## src/rtl/udp_rx_pkg.sv

```systemverilog
// Shared types and constants for the UDP receive parser: FSM states, datapath
// commands from the header FSM to the realigner, and tkeep helpers.
package udp_rx_pkg;

    typedef enum logic [1:0] {
        HDR,
        PAY,
        DROP,
        FLUSH
    } state_t;

    // What the realigner should do with the current input beat this cycle.
    typedef enum logic [2:0] {
        CMD_NONE,
        CMD_LOAD,
        CMD_SHORT,
        CMD_PAY,
        CMD_FLUSH
    } cmd_t;

    localparam logic [15:0] ETHERTYPE_IPV4 = 16'h0800;
    localparam logic [7:0]  IPV4_VER_IHL   = 8'h45;
    localparam logic [7:0]  IP_PROTO_UDP   = 8'd17;
    localparam logic [3:0]  HDR_LAST_WORD  = 4'd10;

    function automatic logic [3:0] keep_for_n(input logic [2:0] n);
        logic [3:0] keep;
        case (n)
            3'd1:    keep = 4'b0001;
            3'd2:    keep = 4'b0011;
            3'd3:    keep = 4'b0111;
            3'd4:    keep = 4'b1111;
            default: keep = 4'b0000;
        endcase
        return keep;
    endfunction

    // Right-justified keep patterns only; anything else counts as a full word.
    function automatic logic [2:0] n_for_keep(input logic [3:0] keep);
        logic [2:0] n;
        case (keep)
            4'b0001: n = 3'd1;
            4'b0011: n = 3'd2;
            4'b0111: n = 3'd3;
            default: n = 3'd4;
        endcase
        return n;
    endfunction

endpackage

```

## src/rtl/udp_rx_realign.sv

```systemverilog
// Payload realigner: keeps the 2-byte residual, shifts the stream by 2 bytes,
// owns the registered output beat and emits the trailing flush beat.
module udp_rx_realign
    import udp_rx_pkg::*;
(
    input  logic        clk,
    input  logic        rst_n,
    input  cmd_t        cmd,
    input  logic [31:0] s_data,
    input  logic [3:0]  s_keep,
    input  logic        s_last,
    output logic        out_ready,
    output logic [31:0] m_data,
    output logic [3:0]  m_keep,
    output logic        m_valid,
    output logic        m_last,
    input  logic        m_ready
);

    logic [15:0] res;
    logic [15:0] held;
    logic [2:0]  held_n;
    logic [2:0]  n;

    logic        load;
    logic [31:0] nxt_data;
    logic [3:0]  nxt_keep;
    logic        nxt_last;
    logic        res_load;
    logic        hold_load;
    logic [15:0] nxt_held;
    logic [2:0]  nxt_held_n;

    assign out_ready = ~m_valid | m_ready;
    assign n         = n_for_keep(s_keep);

    always_comb begin
        // NOTE: every signal driven here gets a default first, so no path can infer a latch.
        load       = 1'b0;
        nxt_data   = '0;
        nxt_keep   = 4'b1111;
        nxt_last   = 1'b0;
        res_load   = 1'b0;
        hold_load  = 1'b0;
        nxt_held   = '0;
        nxt_held_n = '0;
        unique case (cmd)
            CMD_LOAD: begin
                res_load = 1'b1;
            end
            CMD_SHORT: begin
                res_load = 1'b1;
                load     = 1'b1;
                nxt_data = {16'h0000, s_data[15:0]};
                nxt_keep = 4'b0011;
                nxt_last = 1'b1;
            end
            CMD_PAY: begin
                load = 1'b1;
                if (!s_last) begin
                    res_load = 1'b1;
                    nxt_data = {res, s_data[31:16]};
                end else begin
                    // R plus n tail bytes: up to 4 bytes fit now, the rest spill into FLUSH.
                    case (n)
                        3'd1: begin
                            nxt_data = {8'h00, res, s_data[7:0]};
                            nxt_keep = 4'b0111;
                            nxt_last = 1'b1;
                        end
                        3'd2: begin
                            nxt_data = {res, s_data[15:0]};
                            nxt_last = 1'b1;
                        end
                        3'd3: begin
                            nxt_data   = {res, s_data[23:8]};
                            hold_load  = 1'b1;
                            nxt_held   = {8'h00, s_data[7:0]};
                            nxt_held_n = 3'd1;
                        end
                        default: begin
                            nxt_data   = {res, s_data[31:16]};
                            hold_load  = 1'b1;
                            nxt_held   = s_data[15:0];
                            nxt_held_n = 3'd2;
                        end
                    endcase
                end
            end
            CMD_FLUSH: begin
                load     = out_ready;
                nxt_data = {16'h0000, held};
                nxt_keep = keep_for_n(held_n);
                nxt_last = 1'b1;
            end
            default: ;
        endcase
    end

    always_ff @(posedge clk or negedge rst_n) begin
        if (!rst_n) begin
            m_valid <= 1'b0;
            m_data  <= '0;
            m_keep  <= '0;
            m_last  <= 1'b0;
            res     <= '0;
            held    <= '0;
            held_n  <= '0;
        end else begin
            if (load) begin
                m_valid <= 1'b1;
                m_data  <= nxt_data;
                m_keep  <= nxt_keep;
                m_last  <= nxt_last;
            end else if (m_ready) begin
                m_valid <= 1'b0;
            end
            if (res_load) begin
                res <= s_data[15:0];
            end
            if (hold_load) begin
                held   <= nxt_held;
                held_n <= nxt_held_n;
            end
        end
    end

endmodule

```

## src/rtl/udp_rx_parser.sv

```systemverilog
// Ethernet II / IPv4 / UDP receive filter: checks the 42-byte header, drops
// non-matching frames and forwards the 2-byte-realigned payload.
module udp_rx_parser
    import udp_rx_pkg::*;
#(
    parameter logic [31:0] LOCAL_IP   = 32'hC0A8_0102,
    parameter logic [15:0] LOCAL_PORT = 16'd5000,
    parameter bit          CHECK_IP   = 1'b1
) (
    input  logic        clk_32,
    input  logic        reset_32_n,
    input  logic [31:0] axis_tdata_in,
    input  logic [3:0]  axis_tkeep_in,
    input  logic        axis_tvalid_in,
    input  logic        axis_tlast_in,
    output logic        axis_tready_out,
    output logic [31:0] axis_tdata_out,
    output logic [3:0]  axis_tkeep_out,
    output logic        axis_tvalid_out,
    output logic        axis_tlast_out,
    input  logic        axis_tready_in,
    output logic [31:0] udp_src_ip,
    output logic [15:0] udp_src_port,
    output logic [15:0] drop_cnt
);

    state_t      state;
    logic [3:0]  idx;
    logic        mismatch;
    logic [31:0] ip_shadow;
    logic [15:0] port_shadow;

    logic        out_ready;
    logic        fire;
    logic        at_w10;
    logic        runt;
    logic        beat_bad;
    logic        bad;
    logic        hdr_ok;
    logic        drop_hit;
    cmd_t        cmd;

    always_comb begin
        beat_bad = 1'b0;
        case (idx)
            4'd3: beat_bad = (axis_tdata_in[31:16] != ETHERTYPE_IPV4) ||
                             (axis_tdata_in[15:8]  != IPV4_VER_IHL);
            4'd5: beat_bad = (axis_tdata_in[7:0] != IP_PROTO_UDP);
            4'd7: beat_bad = CHECK_IP && (axis_tdata_in[15:0]  != LOCAL_IP[31:16]);
            4'd8: beat_bad = CHECK_IP && (axis_tdata_in[31:16] != LOCAL_IP[15:0]);
            4'd9: beat_bad = (axis_tdata_in[31:16] != LOCAL_PORT);
            default: beat_bad = 1'b0;
        endcase
    end

    assign at_w10 = (idx == HDR_LAST_WORD);
    assign runt   = axis_tlast_in && (!at_w10 || axis_tkeep_in != 4'b1111);
    assign bad    = mismatch | beat_bad;

    // In HDR only w10 can produce an output beat, so only w10 waits for the output register.
    always_comb begin
        axis_tready_out = 1'b1;
        case (state)
            HDR:     axis_tready_out = at_w10 ? out_ready : 1'b1;
            DROP:    axis_tready_out = 1'b1;
            PAY:     axis_tready_out = out_ready;
            FLUSH:   axis_tready_out = 1'b0;
            default: axis_tready_out = 1'b1;
        endcase
    end

    assign fire     = axis_tvalid_in && axis_tready_out;
    assign hdr_ok   = (state == HDR) && fire && at_w10 && !runt && !bad;
    assign drop_hit = (state == HDR) && fire && (runt || (at_w10 && bad));

    always_comb begin
        cmd = CMD_NONE;
        case (state)
            HDR:     if (hdr_ok) cmd = axis_tlast_in ? CMD_SHORT : CMD_LOAD;
            PAY:     if (fire)   cmd = CMD_PAY;
            FLUSH:   cmd = CMD_FLUSH;
            default: cmd = CMD_NONE;
        endcase
    end

    always_ff @(posedge clk_32 or negedge reset_32_n) begin
        if (!reset_32_n) begin
            state        <= HDR;
            idx          <= '0;
            mismatch     <= 1'b0;
            ip_shadow    <= '0;
            port_shadow  <= '0;
            udp_src_ip   <= '0;
            udp_src_port <= '0;
        end else begin
            case (state)
                HDR: begin
                    if (fire) begin
                        case (idx)
                            4'd6: ip_shadow[31:16] <= axis_tdata_in[15:0];
                            4'd7: ip_shadow[15:0]  <= axis_tdata_in[31:16];
                            4'd8: port_shadow      <= axis_tdata_in[15:0];
                            default: ;
                        endcase
                        if (runt || at_w10) begin
                            idx      <= '0;
                            mismatch <= 1'b0;
                        end else begin
                            idx      <= idx + 4'd1;
                            mismatch <= bad;
                        end
                        if (!runt && at_w10 && !axis_tlast_in) begin
                            state <= bad ? DROP : PAY;
                        end
                        if (hdr_ok) begin
                            udp_src_ip   <= ip_shadow;
                            udp_src_port <= port_shadow;
                        end
                    end
                end
                DROP: begin
                    if (fire && axis_tlast_in) state <= HDR;
                end
                PAY: begin
                    if (fire && axis_tlast_in) begin
                        state <= (n_for_keep(axis_tkeep_in) > 3'd2) ? FLUSH : HDR;
                    end
                end
                FLUSH: begin
                    if (out_ready) state <= HDR;
                end
                default: state <= HDR;
            endcase
        end
    end

    always_ff @(posedge clk_32 or negedge reset_32_n) begin
        if (!reset_32_n) begin
            drop_cnt <= '0;
        end else if (drop_hit && drop_cnt != 16'hFFFF) begin
            drop_cnt <= drop_cnt + 16'd1;
        end
    end

    udp_rx_realign u_realign (
        .clk       (clk_32),
        .rst_n     (reset_32_n),
        .cmd       (cmd),
        .s_data    (axis_tdata_in),
        .s_keep    (axis_tkeep_in),
        .s_last    (axis_tlast_in),
        .out_ready (out_ready),
        .m_data    (axis_tdata_out),
        .m_keep    (axis_tkeep_out),
        .m_valid   (axis_tvalid_out),
        .m_last    (axis_tlast_out),
        .m_ready   (axis_tready_in)
    );

endmodule

```

## config.mk

```make
export PLATFORM = ihp-sg13g2
export DESIGN_NAME = udp_rx_parser
export DESIGN_NICKNAME = d
export VERILOG_FILES = /design/src/rtl/udp_rx_pkg.sv /design/src/rtl/udp_rx_realign.sv /design/src/rtl/udp_rx_parser.sv
export SDC_FILE = /design/constraint.sdc
export NUM_CORES = 1
export LEC_CHECK = 0
export BUFFER_PORTS_ARGS = -buffer_cell sg13g2_buf_4
export CORE_UTILIZATION = 30
export CTS_CLUSTER_SIZE = 7
export DETAILED_ROUTE_END_ITERATION = 12
export PLACE_DENSITY = 0.46
export SYNTH_ARGS = -nofsm -noshare
export SYNTH_HDL_FRONTEND = slang
export SYNTH_SLANG_ARGS = --single-unit
export TNS_END_PERCENT = 10
```

## constraint.sdc

```tcl
create_clock -name clk_32 -period 2.2 [get_ports clk_32]
set_clock_uncertainty 0.1 [all_clocks]
set_input_delay 0.44 -clock clk_32 [delete_from_list [all_inputs] [get_ports clk_32]]
set_output_delay 0.44 -clock clk_32 [all_outputs]
set_load 0.02 [all_outputs]
```

## Word level (Yosys, flattened, before mapping)

Index checks and enable logic that the tools add are counted.

- Flip-flop bits (word level): 192
- Input bits: 41
- Output and inout port bits: 103
- Logic and storage cells: 135

- Add/sub/neg operators: 2
- Magnitude comparators: 1
- Eq/ne operators: 37
- Multiplexer cells: 44
- Bitwise gates (word level): 3
- Reductions and logical operators: 32

Operators with widths:

| operator | number |
|---|---|
| $pmux W32 S3 | 2 |
| $mux W16 | 2 |
| $mux W32 | 1 |
| $ne A16 B16 Y1 const B | 2 |
| $pmux W16 S2 | 1 |
| $mux W2 | 10 |
| $eq A3 B2 Y1 const B | 6 |
| $pmux W3 S3 | 2 |
| $add A16 B1 Y16 const B | 1 |
| $eq A4 B3 Y1 const B | 4 |
| $ne A16 B12 Y1 const B | 1 |
| $ne A16 B13 Y1 const B | 1 |
| $ne A16 B9 Y1 const B | 1 |
| $pmux W4 S4 | 1 |
| $eq A4 B4 Y1 const B | 3 |
| $logic_and A1 B1 Y1 | 12 |
| $mux W3 | 4 |
| $mux W4 | 3 |
| $pmux W4 S3 | 1 |
| $reduce_and A3 Y1 | 4 |
| $mux W1 | 10 |
| $eq A3 B1 Y1 const B | 3 |
| $eq A4 B2 Y1 const B | 2 |
| $ne A2 B2 Y1 const B | 4 |
| other kinds (24) | 38 |

## Logic depth before layout (Yosys ltp)

Gate-level depths: netlist (run 1).

- Depth in word-level cells: 15
- Mapped depth: 11

## Modules after synthesis

From an unflattened synthesis (run 1), not the netlist that was laid out.

- Cells, all modules: 761
- Area total of the unflattened synthesis: 16008.4 µm²

Modules (own cells, without submodules):

| module | instances | cells an instance | area each (µm²) | sequential area each (µm²) |
|---|---|---|---|---|
| udp_rx_parser | 1 | 386 | 9549.1 | 5829.7 |
| udp_rx_realign | 1 | 375 | 6459.3 | 3527.2 |

## Worst setup path after synthesis (run 1)

No wires, ideal clock.

- Kind: input to register
- From: in axis_tdata_in[20]
- To: reg u_realign.m_data[12]
- Arrival: 1515 ps
- Required time: 1978 ps
- Setup slack: 464 ps
- Stages: 9
- Path through: or4_1 > nor3_2 > nand4_1 > o21ai_1 > buf_4 > and4_1 > buf_4 > buf_8 > mux2_1

- Cells in the longest elaborated chain, start to end: 11

Ends and longest elaborated chain:

| item | RTL line | text |
|---|---|---|
| start, declared | udp_rx_parser.sv:12 | `input logic [31:0] axis_tdata_in,` |
| $ne A16 B12 Y1 | udp_rx_parser.sv:46 | `4'd3: beat_bad = (axis_tdata_in[31:16] != ETHERTYPE_IPV4) \|\|` |
| $logic_or A1 B1 Y1 | udp_rx_parser.sv:46 |  |
| $pmux W1 S5 | udp_rx_parser.sv:45 | `case (idx)` |
| $or A1 B1 Y1 | udp_rx_parser.sv:58 | `assign bad = mismatch \| beat_bad;` |
| $logic_not A1 Y1 | udp_rx_parser.sv:73 | `assign hdr_ok = (state == HDR) && fire && at_w10 && !runt && !bad;` |
| $logic_and A1 B1 Y1 | udp_rx_parser.sv:73 |  |
| $mux W2 | udp_rx_parser.sv:79 | `HDR: if (hdr_ok) cmd = axis_tlast_in ? CMD_SHORT : CMD_LOAD;` |
| $pmux W3 S3 | udp_rx_parser.sv:78 | `case (state)` |
| $eq A3 B2 Y1 | udp_rx_realign.sv:47 | `unique case (cmd)` |
| $reduce_or A2 Y1 (no source line) | n/a |  |
| $pmux W1 S2 | udp_rx_realign.sv:47 |  |
| end signal, assigned | udp_rx_realign.sv:112 | `m_data <= nxt_data;` |
| end, declared | udp_rx_realign.sv:13 | `output logic [31:0] m_data,` |

Several ways; a longest one is shown, not always the timed one.
A chain may end at the register's enable or synchronous reset.

## Worst setup path in the final report (run 1)

- From: reg idx[1]
- To: out axis_tready_out

- Cells in the longest elaborated chain, start to end: 3

Ends and longest elaborated chain:

| item | RTL line | text |
|---|---|---|
| start, declared | udp_rx_parser.sv:28 | `logic [3:0] idx;` |
| start signal, assigned | udp_rx_parser.sv:109 | `idx <= idx + 4'd1;` |
| $eq A4 B4 Y1 | udp_rx_parser.sv:56 | `assign at_w10 = (idx == HDR_LAST_WORD);` |
| $mux W1 | udp_rx_parser.sv:64 | `HDR: axis_tready_out = at_w10 ? out_ready : 1'b1;` |
| $pmux W1 S4 | udp_rx_parser.sv:63 | `case (state)` |
| end, declared | udp_rx_parser.sv:16 | `output logic axis_tready_out,` |

Every way passes these cells.

==> key figures, run 1 <==
Pwr
  – Gate power share: 17.0%
  – Switching Fraction: 21.02%
  – Lkg Pwr: ~2300 nW
  – PD cells: around 580 nW/µm²
  – NetSw: approximately 2.5 mW
  – Clock power frac: approximately 27%
  – VDD IR max: between 5 and 6 mV
  – Power Internal: approximately 9.4 mW
  – Seq pwr share: a little under three fifths

STA
  – Time the worst path needs with I/O delays and setup: between 1.5 and 2 ns
  – Slew margin rel.: between 80% and 90%
  – Max-fanout violation count: 1
  – Final Hold Viols: 0
  – PnR worst setup slack: between 0.3 and 0.4 ns
  – RSZ-0062 raised after global routing: no
  – Fmax: 538.0 MHz
  – Pins Over Slew Limit: 0
  – Worst Tran Pin Value: approximately 0.43 ns
  – Final Setup Violations: 0
  – Tcrit/Tclk final: ~84%
  – Final setup TNS: 0 ns

Clock network
  – # Post-CTS Setup Buffers: 0
  – CTS tree: done
  – CTS buffer count: between 40 and 50
  – Skew-Pair Late Insertion Delay: between 0.3 and 0.4 ns
  – CTS resizes: 0
  – Clock slew at reported path FFs: 0.03 ns
  – H-tree Lvls: 5
  – Sink Count: approximately 190
  – Root Driver: buf_8
  – Clk buf depth: 3
  – Hold_buf cts: 0

Yosys
  – Mean Syn Cell Area: roughly 20 µm²
  – Combinational family with the most area after synthesis: multiplexers
  – Synth Net Count: approximately 870
  – Top post-synthesis cells by area: dfrbpq_1, mux2_1, nand2_1
  – Most frequent cell after synthesis: dfrbpq_1
  – Seq/Total Area, Yosys: between 50% and 60%
  – Compound-cell area share of the yosys netlist: 8.780%
  – Top-area cell type share of the netlist area: a little under three fifths
  – Synth cell types: 36
  – Simple-gate share of the synthesized area: a little under an eighth
  – Most instantiated cells after synthesis: dfrbpq_1, mux2_1, nand2_1
  – Post-synthesis xor/xnor area fraction: less than 1%
  – Post-synthesis cell count: between 800 and 900
  – Ys flop type: dfrbpq_1
  – Multiplexer share of the synthesized area: ~17%
  – Synth Cell Area: roughly 17000 µm²
  – Post-synth top area cell: dfrbpq_1
  – Yosys warns: 1
  – Synthesized flop and latch total: between 150 and 200

Die
  – Io pins: ~140
  – Core Footprint: ~55000 µm²
  – Die Span Y: between 200 and 300 µm
  – # Taps: 0
  – Die area: 74120 µm²
  – Die Width: approximately 270 µm
  – Initial Util: between 30% and 40%
  – Row cnt: 62

Cells and area
  – FF/Latch Area: slightly above 9000 µm²
  – Layout cell share with drive strength beyond 1: between 20% and 30%
  – Footprint of the multi-input gates: around 6400 µm²
  – Fillers: approximately 3500
  – Final #Nets: roughly 1100
  – Inserted Diodes: 0
  – Layout area overhead: 21.22%

Setup path
  – Reg2reg setup slack: between 0.4 and 0.5 ns
  – Reg-to-reg endpoint: u_realign.res[10]$_DFFE_PN0P_
  – Worst r2r path cells: 7
  – Critical path data arrival time: 1.32 ns
  – R2r startpoint: idx[1]$_DFFE_PN0P_
  – Worst Setup SP: idx[1]$_DFFE_PN0P_
  – Crit Path Class: flip-flop to primary output
  – Data required time of the worst path: 1.66 ns
  – CP Launch Type: flip-flop
  – Crit-path max FO: 6
  – CP Capture Type: primary output
  – Setup crit end: axis_tready_out

Global route
  – All-Layer GR Usage: 7.156%
  – Global-route wire length before repair: 58540 µm
  – Initial antenna violation count: 0
  – Number of global-route vias before repair: 7297
  – GR Overflow Total: 0
  – Largest net degree at the start of global routing: 17

Drt
  – DRT antenna net count: 0
  – Wire per inst: around 38 µm
  – Vias per cell: 6.328
  – Post-Route WL: ~40000 µm
  – Via count: approximately 6700
  – 1st-iter DRT viols: about 330
  – DR pass1 iterations: 4
  – DRC: 0

Status
  – Status: finished with violations
  – Failing checks: fanout limit

Place
  – DP Wirelength: approximately 30000 µm
  – DP Worst Slack: 0.09777 ns
  – Final GP Congestion: ~0.48
  – # port buffers: between 100 and 150

Job
  – Max Cap Viol: 0

Min path
  – Hold Crit Class: input port to flip-flop
worst max-delay path, stage by stage, from the launching register on:
cell,delay (ns)
dfrbpq_1,0.28
nand2b_2,0.13
or2_1,0.20
o21ai_1,0.11
o21ai_1,0.11
buf_4,0.12
placed cells by master, fill, tap and decap left out:
master / synthesis / layout
and4_1: 7 / 7
and3_1: 17 / 17
nand3b_1: 2 / 2
nor2_1: 18 / 18
inv_1: 30 / 31
nor3_1: 8 / 8
or2_1: 12 / 12
xor2_1: 1 / 1
nor4_2: 1 / 1
nor4_1: 4 / 4
a21oi_1: 34 / 34
nor2b_2: 1 / 1
buf_16: 4 / 16
o21ai_1: 54 / 54
nor3_2: 2 / 2
nand2b_2: 2 / 2
nand2_1: 71 / 71
nand3_1: 22 / 22
buf_4: 17 / 146
a21o_1: 14 / 14
or4_1: 2 / 2
a221oi_1: 1 / 1
nand4_1: 10 / 10
nand2b_1: 8 / 8
buf_8: 3 / 36
mux2_1: 157 / 157
buf_2: 24 / 15
and2_1: 9 / 9
a21oi_2: 1 / 1
or3_1: 4 / 4
dfrbpq_1: 191 / 191
a22oi_1: 44 / 44
nor2_2: 1 / 1
nor2b_1: 6 / 6
xnor2_1: 9 / 9
buf_1: 35 / 99
power by group through the flow:
stage / clock network [mW] / registers [mW] / logic [mW]
final: 3.25 / 6.62 / 2.02
after global routing: 3.44 / 6.73 / 2.22
after CTS: 3.30 / 6.64 / 2.06
after detailed placement: 0 / 6.68 / 2.04
after global placement: 0 / 6.68 / 2.04
after floorplan: 0 / 6.64 / 1.17
stage by stage:
| stage | hold WS, ns | cell area [µm²] | util, % | instances | power (mW) |
|---|---|---|---|---|---|
| final | 0.1417 | 20470 | 36.91 | 1056 | 11.90 |
| after global routing | 0.1093 | 20470 | 36.91 | 1056 | 12.39 |
| after CTS | 0.1066 | 20470 | 36.91 | 1056 | 12.00 |
| after detailed placement | 0.1788 | 18960 | 34.19 | 1006 | 8.725 |
| after global placement | 0.1711 | 18960 | 34.19 | 1006 | 8.724 |
| after floorplan | 0.1623 | 16890 | - | 826 | 7.813 |
worst min path at each step:
| stage | start | endpoint | cells past startpoint |
|---|---|---|---|
| floorplan | port_shadow[4]$_DFFE_PN0P_ | port_shadow[4]$_DFFE_PN0P_ | 2 |
| global placement | port_shadow[4]$_DFFE_PN0P_ | port_shadow[4]$_DFFE_PN0P_ | 2 |
| detailed placement | port_shadow[7]$_DFFE_PN0P_ | port_shadow[7]$_DFFE_PN0P_ | 2 |
| CTS | axis_tdata_in[26] | ip_shadow[10]$_DFFE_PN0P_ | 2 |
| global route | axis_tlast_in | idx[3]$_DFFE_PN0P_ | 2 |
| finish | axis_tlast_in | idx[3]$_DFFE_PN0P_ | 2 |
registers in the layout, indices dropped and copies added, names as in the netlist, 4 cells and up:
name	count
u_realign.res	16
ip_shadow	32
drop_cnt	16
idx	4
u_realign.m_keep	4
udp_src_port	16
udp_src_ip	32
u_realign.m_data	32
port_shadow	16
u_realign.held	16
cells by family after synthesis:
kind of cell / Yosys count
multiplexers: 157
XOR/XNOR: 10
flip-flops: 191
AO/OA/AOI/OAI: 148
AND/OR/NAND/NOR: 207
buffers and inverters: 113
cell type report:
type / instances / area share, %
clock inverters: 1 / 0.02659
clock buffers: 49 / 7.348
multi-input cells: 522 / 31.24
inverters: 30 / 0.7977
flip-flops and latches: 191 / 45.71
repair buffers: 263 / 14.87
routing by layer:
| layer | wire (µm) | global-route usage (%) |
|---|---|---|
| Metal2 | 19560 | 16.18 |
| Metal3 | 19680 | 12.68 |
| Metal5 | 0 | 0 |
| Metal4 | 623 | 0.04060 |
Note: power is estimated with default switching activity, not from simulation.
==> run 2, diff against run 1 <==
- clock period: 2.2 -> 1.9 ns (I/O delays scaled with it)
==> key figures, run 2 (synthesized netlist as in run 1, its figures left out) <==
Status
  – Status: finished with violations
  – Failing checks: fanout limit

Drt
  – DR pass1 iterations: 4 (unchanged)
  – Wire per inst: 37.11 µm (-1.7%)
  – DRC: 0 (unchanged)
  – Via count: 6768 (+1.3%)
  – Post-Route WL: 39780 µm (-0.22%)
  – Vias per cell: 6.313 (-0.22%)
  – DRT antenna net count: 0 (unchanged)
  – 1st-iter DRT viols: 362 (+9.4%)

STA
  – RSZ-0062 raised after global routing: no
  – Max-fanout violation count: 1 (unchanged)
  – Fmax: 571.9 MHz
  – Final Setup Violations: 0 (unchanged)
  – Final setup TNS: 0 ns (unchanged)
  – Slew margin rel.: 86.49% (+3.7 points)
  – Tcrit/Tclk final: between 90% and 100%
  – Hold_ws: 0.1113 ns (-0.03047 ns)
  – Time the worst path needs with I/O delays and setup: about 1.7 ns
  – PnR worst setup slack: 0.1514 ns (-0.1900 ns)
  – Pins Over Slew Limit: 0 (unchanged)
  – Worst Tran Pin Value: 0.3387 ns (-0.09163 ns)
  – Final Hold Viols: 0 (unchanged)

Cells and area
  – Final #Nets: 1114 (+1.5%)
  – Final instance area: 20790 µm² (+1.6%)
  – Layout area overhead: 23.11%
  – Largest regs: ip_shadow x32, u_realign.m_data x32, udp_src_ip x32
  – Fillers: 3430 (-0.61%)
  – Final core utilization: 37.49% (+0.58 points)
  – Commonest non-fill, non-tap cell in the layout: dfrbpq_1
  – Inserted Diodes: 0 (unchanged)
  – Most frequent cells in the layout: dfrbpq_1, mux2_1, buf_4
  – Layout cell share with drive strength beyond 1: 22.57% (+1.6 points)
  – Post-layout instance count excluding filler cells: 1072 (+1.5%)

Die
  – Row cnt: 62 (unchanged)
  – Io pins: 144 (unchanged)
  – Die area: 74120 µm² (unchanged)
  – # Taps: 0 (unchanged)
  – Core Footprint: 55460 µm² (unchanged)
  – Die Span Y: 272.3 µm (unchanged)
  – Die Width: 272.3 µm (unchanged)
  – Initial Util: 30.45% (unchanged)

Clock network
  – CTS tree: done
  – # Post-CTS Setup Buffers: 0 (unchanged)
  – Clock slew at reported path FFs: 0.03 ns (about the same)
  – Root Driver: buf_8
  – Sink Count: 191 (unchanged)
  – H-tree Lvls: 5 (unchanged)
  – Clk buf depth: 3 (unchanged)
  – CTS buffer count: 49 (unchanged)
  – Skew-Pair Late Insertion Delay: 0.39 ns (about the same)

Setup path
  – Top Family by Delay on Critical Path: simple AND/OR/NAND/NOR gates
  – Data required time of the worst path: 1.42 ns (-0.24 ns)
  – CP Launch Type: flip-flop
  – Crit-path max cell delay: 0.21 ns (-0.07 ns)
  – Crit-path cells: nand2b_2 -> or2_2 -> o21ai_1 -> o21ai_1 -> buf_4
  – Reg2reg setup slack: 0.25 ns (-0.23 ns)
  – R2r startpoint: idx[0]$_DFFE_PN0P_
  – Crit-path max FO: 7 (+1)
  – Worst r2r path cells: 8 (+1)
  – Crit Path Class: flip-flop to primary output
  – Reg-to-reg endpoint: drop_cnt[9]$_DFFE_PN0P_
  – CP most frequent cell: o21ai_1
  – Critical path data arrival time: 1.27 ns (-0.05 ns)
  – CP Capture Type: primary output
  – CP max-delay cell: dfrbpq_2
  – WP buf/inv: 1 (unchanged)

Global route
  – All-Layer GR Usage: 7.076% (-0.080 points)
  – Number of global-route vias before repair: 7436 (+1.9%)
  – GR Overflow Total: 0 (unchanged)
  – Initial antenna violation count: 0 (unchanged)
  – Largest net degree at the start of global routing: 17 (unchanged)
  – Global-route wire length before repair: 57820 µm (-1.2%)

Pwr
  – VDD IR max: 8.818 mV (+59%)
  – PD cells: 666.6 nW/µm² (+15%)
  – Total power: 13.86 mW (+16%)
  – Lkg Pwr: 2317 nW (-0.66%)

Place
  – Final GP Congestion: 0.4780 (-0.29%)
  – # port buffers: 143 (unchanged)
  – DP Worst Slack: 0.06996 ns (-0.02781 ns)
  – DP Wirelength: 30580 µm (about the same)
  – # placed instances: 1022 (+1.6%)
  – Placed cell areas: 19270 µm² (+1.7%)

Min path
  – Min-delay src: axis_tdata_in[25]
  – Hold Path End: ip_shadow[9]$_DFFE_PN0P_
  – Hold Crit Class: input port to flip-flop
  – Worst Hold Depth: 2 (unchanged)

Job
  – Max Cap Viol: 0 (unchanged)
==> run 2: cell count changes in the layout (fill, tap and decap cells not counted), sizes merged <==
cell,delta
buf,+16
==> run 2: cell type report <==
class | instances | area (µm²) | area share, %
clock buffers | 49 | 1504 | 7.235
clock inverters | 1 | 5.443 | 0.02618
inverters | 30 | 163.3 | 0.7855
multi-input cells | 522 | 6398 | 30.77
flip-flops and latches | 191 | 9360 | 45.03
repair buffers | 279 | 3358 | 16.15
==> run 2: repair_timing <==
item                       CTS  global route
setup endpoints to repair    0             1
hold buffers                 0             0
resized for setup            0             3
==> run 2: power breakdown <==
group / internal [mW] / switching [mW]
Clock: 2.50 / 1.29
Combinational: 1.32 / 1.09
Sequential: 7.12 / 0.538
==> run 2: routing by layer <==
layer / GRT usage (%) / part of all wire [%] / wire [µm] / up-vias
Metal1: - / - / - / 3546
Metal4: 0.03480 / 1.9 / 754 / 0
Metal3: 12.84 / 50 / 19850 / 100
Metal5: 0 / 0 / 0 / -
Metal2: 15.62 / 48 / 19170 / 3122
==> run 2: worst max path at each step <==
stage,endpoint,from,cells past startpoint,slack [ns]
2_1_floorplan,u_realign.m_data[12]$_DFFE_PN0P_,axis_tdata_in[20],9,0.22
3_3_place_gp,u_realign.m_last$_DFFE_PN0P_,axis_tdata_in[18],10,0.05
3_5_place_dp,udp_src_ip[13]$_DFFE_PN0P_,axis_tdata_in[18],9,0.07
4_1_cts,axis_tready_out,idx[0]$_DFFE_PN0P_,5,0.10
5_1_grt,axis_tready_out,idx[0]$_DFFE_PN0P_,5,0.02
6_report,axis_tready_out,idx[0]$_DFFE_PN0P_,5,0.15
==> run 2: worst register-to-register path, stage delays in order, from the launching register on <==
cell and delay (ns):
dfrbpq_2 0.21, nand2b_2 0.15, nor2_1 0.16, nand3_1 0.20, a221oi_1 0.18, buf_1 0.21, buf_1 0.13, nand3_1 0.09
xnor2_1 0.10
==> run 3, diff against run 2 <==
- CORE_UTILIZATION: 30 -> 50
- PLACE_DENSITY: 0.46 -> 0.71
==> key figures, run 3 (synthesized netlist as in run 1, its figures left out) <==
Status
  – Status: finished with violations
  – Failing checks: fanout limit

Setup path
  – Crit Path Class: flip-flop to flip-flop
  – Data required time of the worst path: 2.06 ns (+0.64 ns)
  – Top Family by Delay on Critical Path: simple AND/OR/NAND/NOR gates
  – CP max-delay cell: dfrbpq_1
  – Critical path data arrival time: 1.87 ns (+0.60 ns)
  – Crit-path cells: nand2b_1 -> or2_1 -> nor3_2 -> nand3_1 -> buf_4 -> buf_8 -> buf_1 -> mux2_1
  – Crit-path max FO: 8 (+1)
  – Crit-path max cell delay: 0.24 ns (+0.03 ns)
  – CP Capture Type: flip-flop
  – WP buf/inv: 3 (+2)
  – CP Launch Type: flip-flop

Clock network
  – Sink Count: 191 (unchanged)
  – Skew-Pair Late Insertion Delay: 0.39 ns (about the same)
  – CTS resizes: 0 (unchanged)
  – CTS buffer count: 49 (unchanged)
  – Clock slew at reported path FFs: 0.03 ns (about the same)
  – Hold_buf cts: 0 (unchanged)
  – H-tree Lvls: 5 (unchanged)
  – # Post-CTS Setup Buffers: 0 (unchanged)
  – Root Driver: buf_8
  – Clk buf depth: 3 (unchanged)
  – CTS tree: done

Pwr
  – Total power: 13.73 mW (-0.93%)
  – PD cells: 665.2 nW/µm² (-0.22%)
  – Lkg Pwr: 959.3 nW (-59%)
  – VDD IR max: 11.43 mV (+30%)

Drt
  – Via count: 6815 (+0.69%)
  – 1st-iter DRT viols: 504 (+39%)
  – Post-Route WL: 35180 µm (-12%)
  – DRC: 0 (unchanged)
  – Vias per cell: 6.399 (+1.4%)
  – Wire per inst: 33.03 µm (-11%)
  – DRT antenna net count: 0 (unchanged)
  – DR pass1 iterations: 4 (unchanged)

Place
  – DP Wirelength: 26980 µm (-12%)
  – Final GP Congestion: 0.5132 (+7.4%)
  – # placed instances: 1015 (-0.68%)
  – # port buffers: 143 (unchanged)

STA
  – Fmax: 586.7 MHz (+2.6%)
  – Tcrit/Tclk final: 89.70% (-2.3 points)
  – Max-fanout violation count: 1 (unchanged)
  – Final Hold Viols: 0 (unchanged)
  – Hold_ws: 0.1027 ns (-0.008529 ns)
  – Time the worst path needs with I/O delays and setup: 1.704 ns (-0.04425 ns)
  – Worst Tran Pin Value: 0.4009 ns (+0.06219 ns)
  – RSZ-0062 raised after global routing: no
  – Final Setup Violations: 0 (unchanged)
  – Pins Over Slew Limit: 0 (unchanged)
  – Slew margin rel.: 84.01% (-2.5 points)

Global route
  – GR Overflow Total: 0 (unchanged)
  – Global-route wire length before repair: 52570 µm (-9.1%)
  – Largest net degree at the start of global routing: 17 (unchanged)
  – Number of global-route vias before repair: 7069 (-4.9%)
  – All-Layer GR Usage: 9.761% (+2.7 points)
  – Initial antenna violation count: 0 (unchanged)

Die
  – Initial Util: 50.76% (+20 points)
  – Die Width: 218.8 µm (-20%)
  – Row cnt: 48 (-23%)
  – Io pins: 144 (unchanged)
  – # Taps: 0 (unchanged)
  – Core Footprint: 33270 µm² (-40%)
  – Die Span Y: 218.8 µm (-20%)
  – Die area: 47860 µm² (-35%)

Cells and area
  – Layout area overhead: 22.23%
  – Layout cell share with drive strength beyond 1: 21.69% (-0.88 points)
  – Commonest non-fill, non-tap cell in the layout: dfrbpq_1
  – Largest regs: ip_shadow x32, u_realign.m_data x32, udp_src_ip x32
  – Post-layout instance count excluding filler cells: 1065 (-0.65%)
  – Most frequent cells in the layout: dfrbpq_1, mux2_1, buf_4
  – Final #Nets: 1107 (-0.63%)
  – Inserted Diodes: 0 (unchanged)

Job
  – Max Cap Viol: 0 (unchanged)

Min path
  – Hold Crit Class: input port to flip-flop
==> run 3: path summary, 6_finish.rpt <==
path | cells past startpoint | to | slack (ns) | from
hold / removal | 2 | idx[3]$_DFFE_PN0P_ | 0.10 | axis_tlast_in
min in group asynchronous | 2 | port_shadow[7]$_DFFE_PN0P_ | 0.30 | reset_32_n
setup reg to reg | 8 | udp_src_ip[31]$_DFFE_PN0P_ | 0.20 | idx[2]$_DFFE_PN0P_
max in group asynchronous | 4 | u_realign.m_data[20]$_DFFE_PN0P_ | 0.93 | reset_32_n
setup / recovery | 8 | udp_src_ip[31]$_DFFE_PN0P_ | 0.20 | idx[2]$_DFFE_PN0P_
hold reg to reg | 2 | port_shadow[7]$_DFFE_PN0P_ | 0.19 | port_shadow[7]$_DFFE_PN0P_
==> run 3: metal layers <==
metal	GRT usage [%]	vias to the layer above	wire length [µm]
Metal5	0	-	0
Metal2	24.09	3118	17990
Metal3	15.66	175	16200
Metal1	-	3522	-
Metal4	0.1747	0	997
==> run 3: power breakdown <==
part           switching (mW)  internal, mW
combinational            1.06          1.28
sequential              0.552          7.11
clock                    1.22          2.50
==> run 3: cell type report <==
cell class / count / area, µm²
clock buffers: 49 / 1504
clock inverters: 1 / 5.443
fillers: 1595 / 12630
inverters: 30 / 163.3
multi-input cells: 522 / 6396
flip-flops and latches: 191 / 9357
repair buffers: 272 / 3215
==> run 3: through the flow <==
stage	util, %	cell area (µm²)	setup TNS [ns]	setup slack, ns
CTS	62.04	20640	0	0.1947
floorplan	-	16890	0	0.2235
finish	62.04	20640	0	0.1957
global placement	57.48	19120	0	0.06467
detailed placement	57.50	19130	-0.4812	-0.06175
global route	62.04	20640	0	0.05681
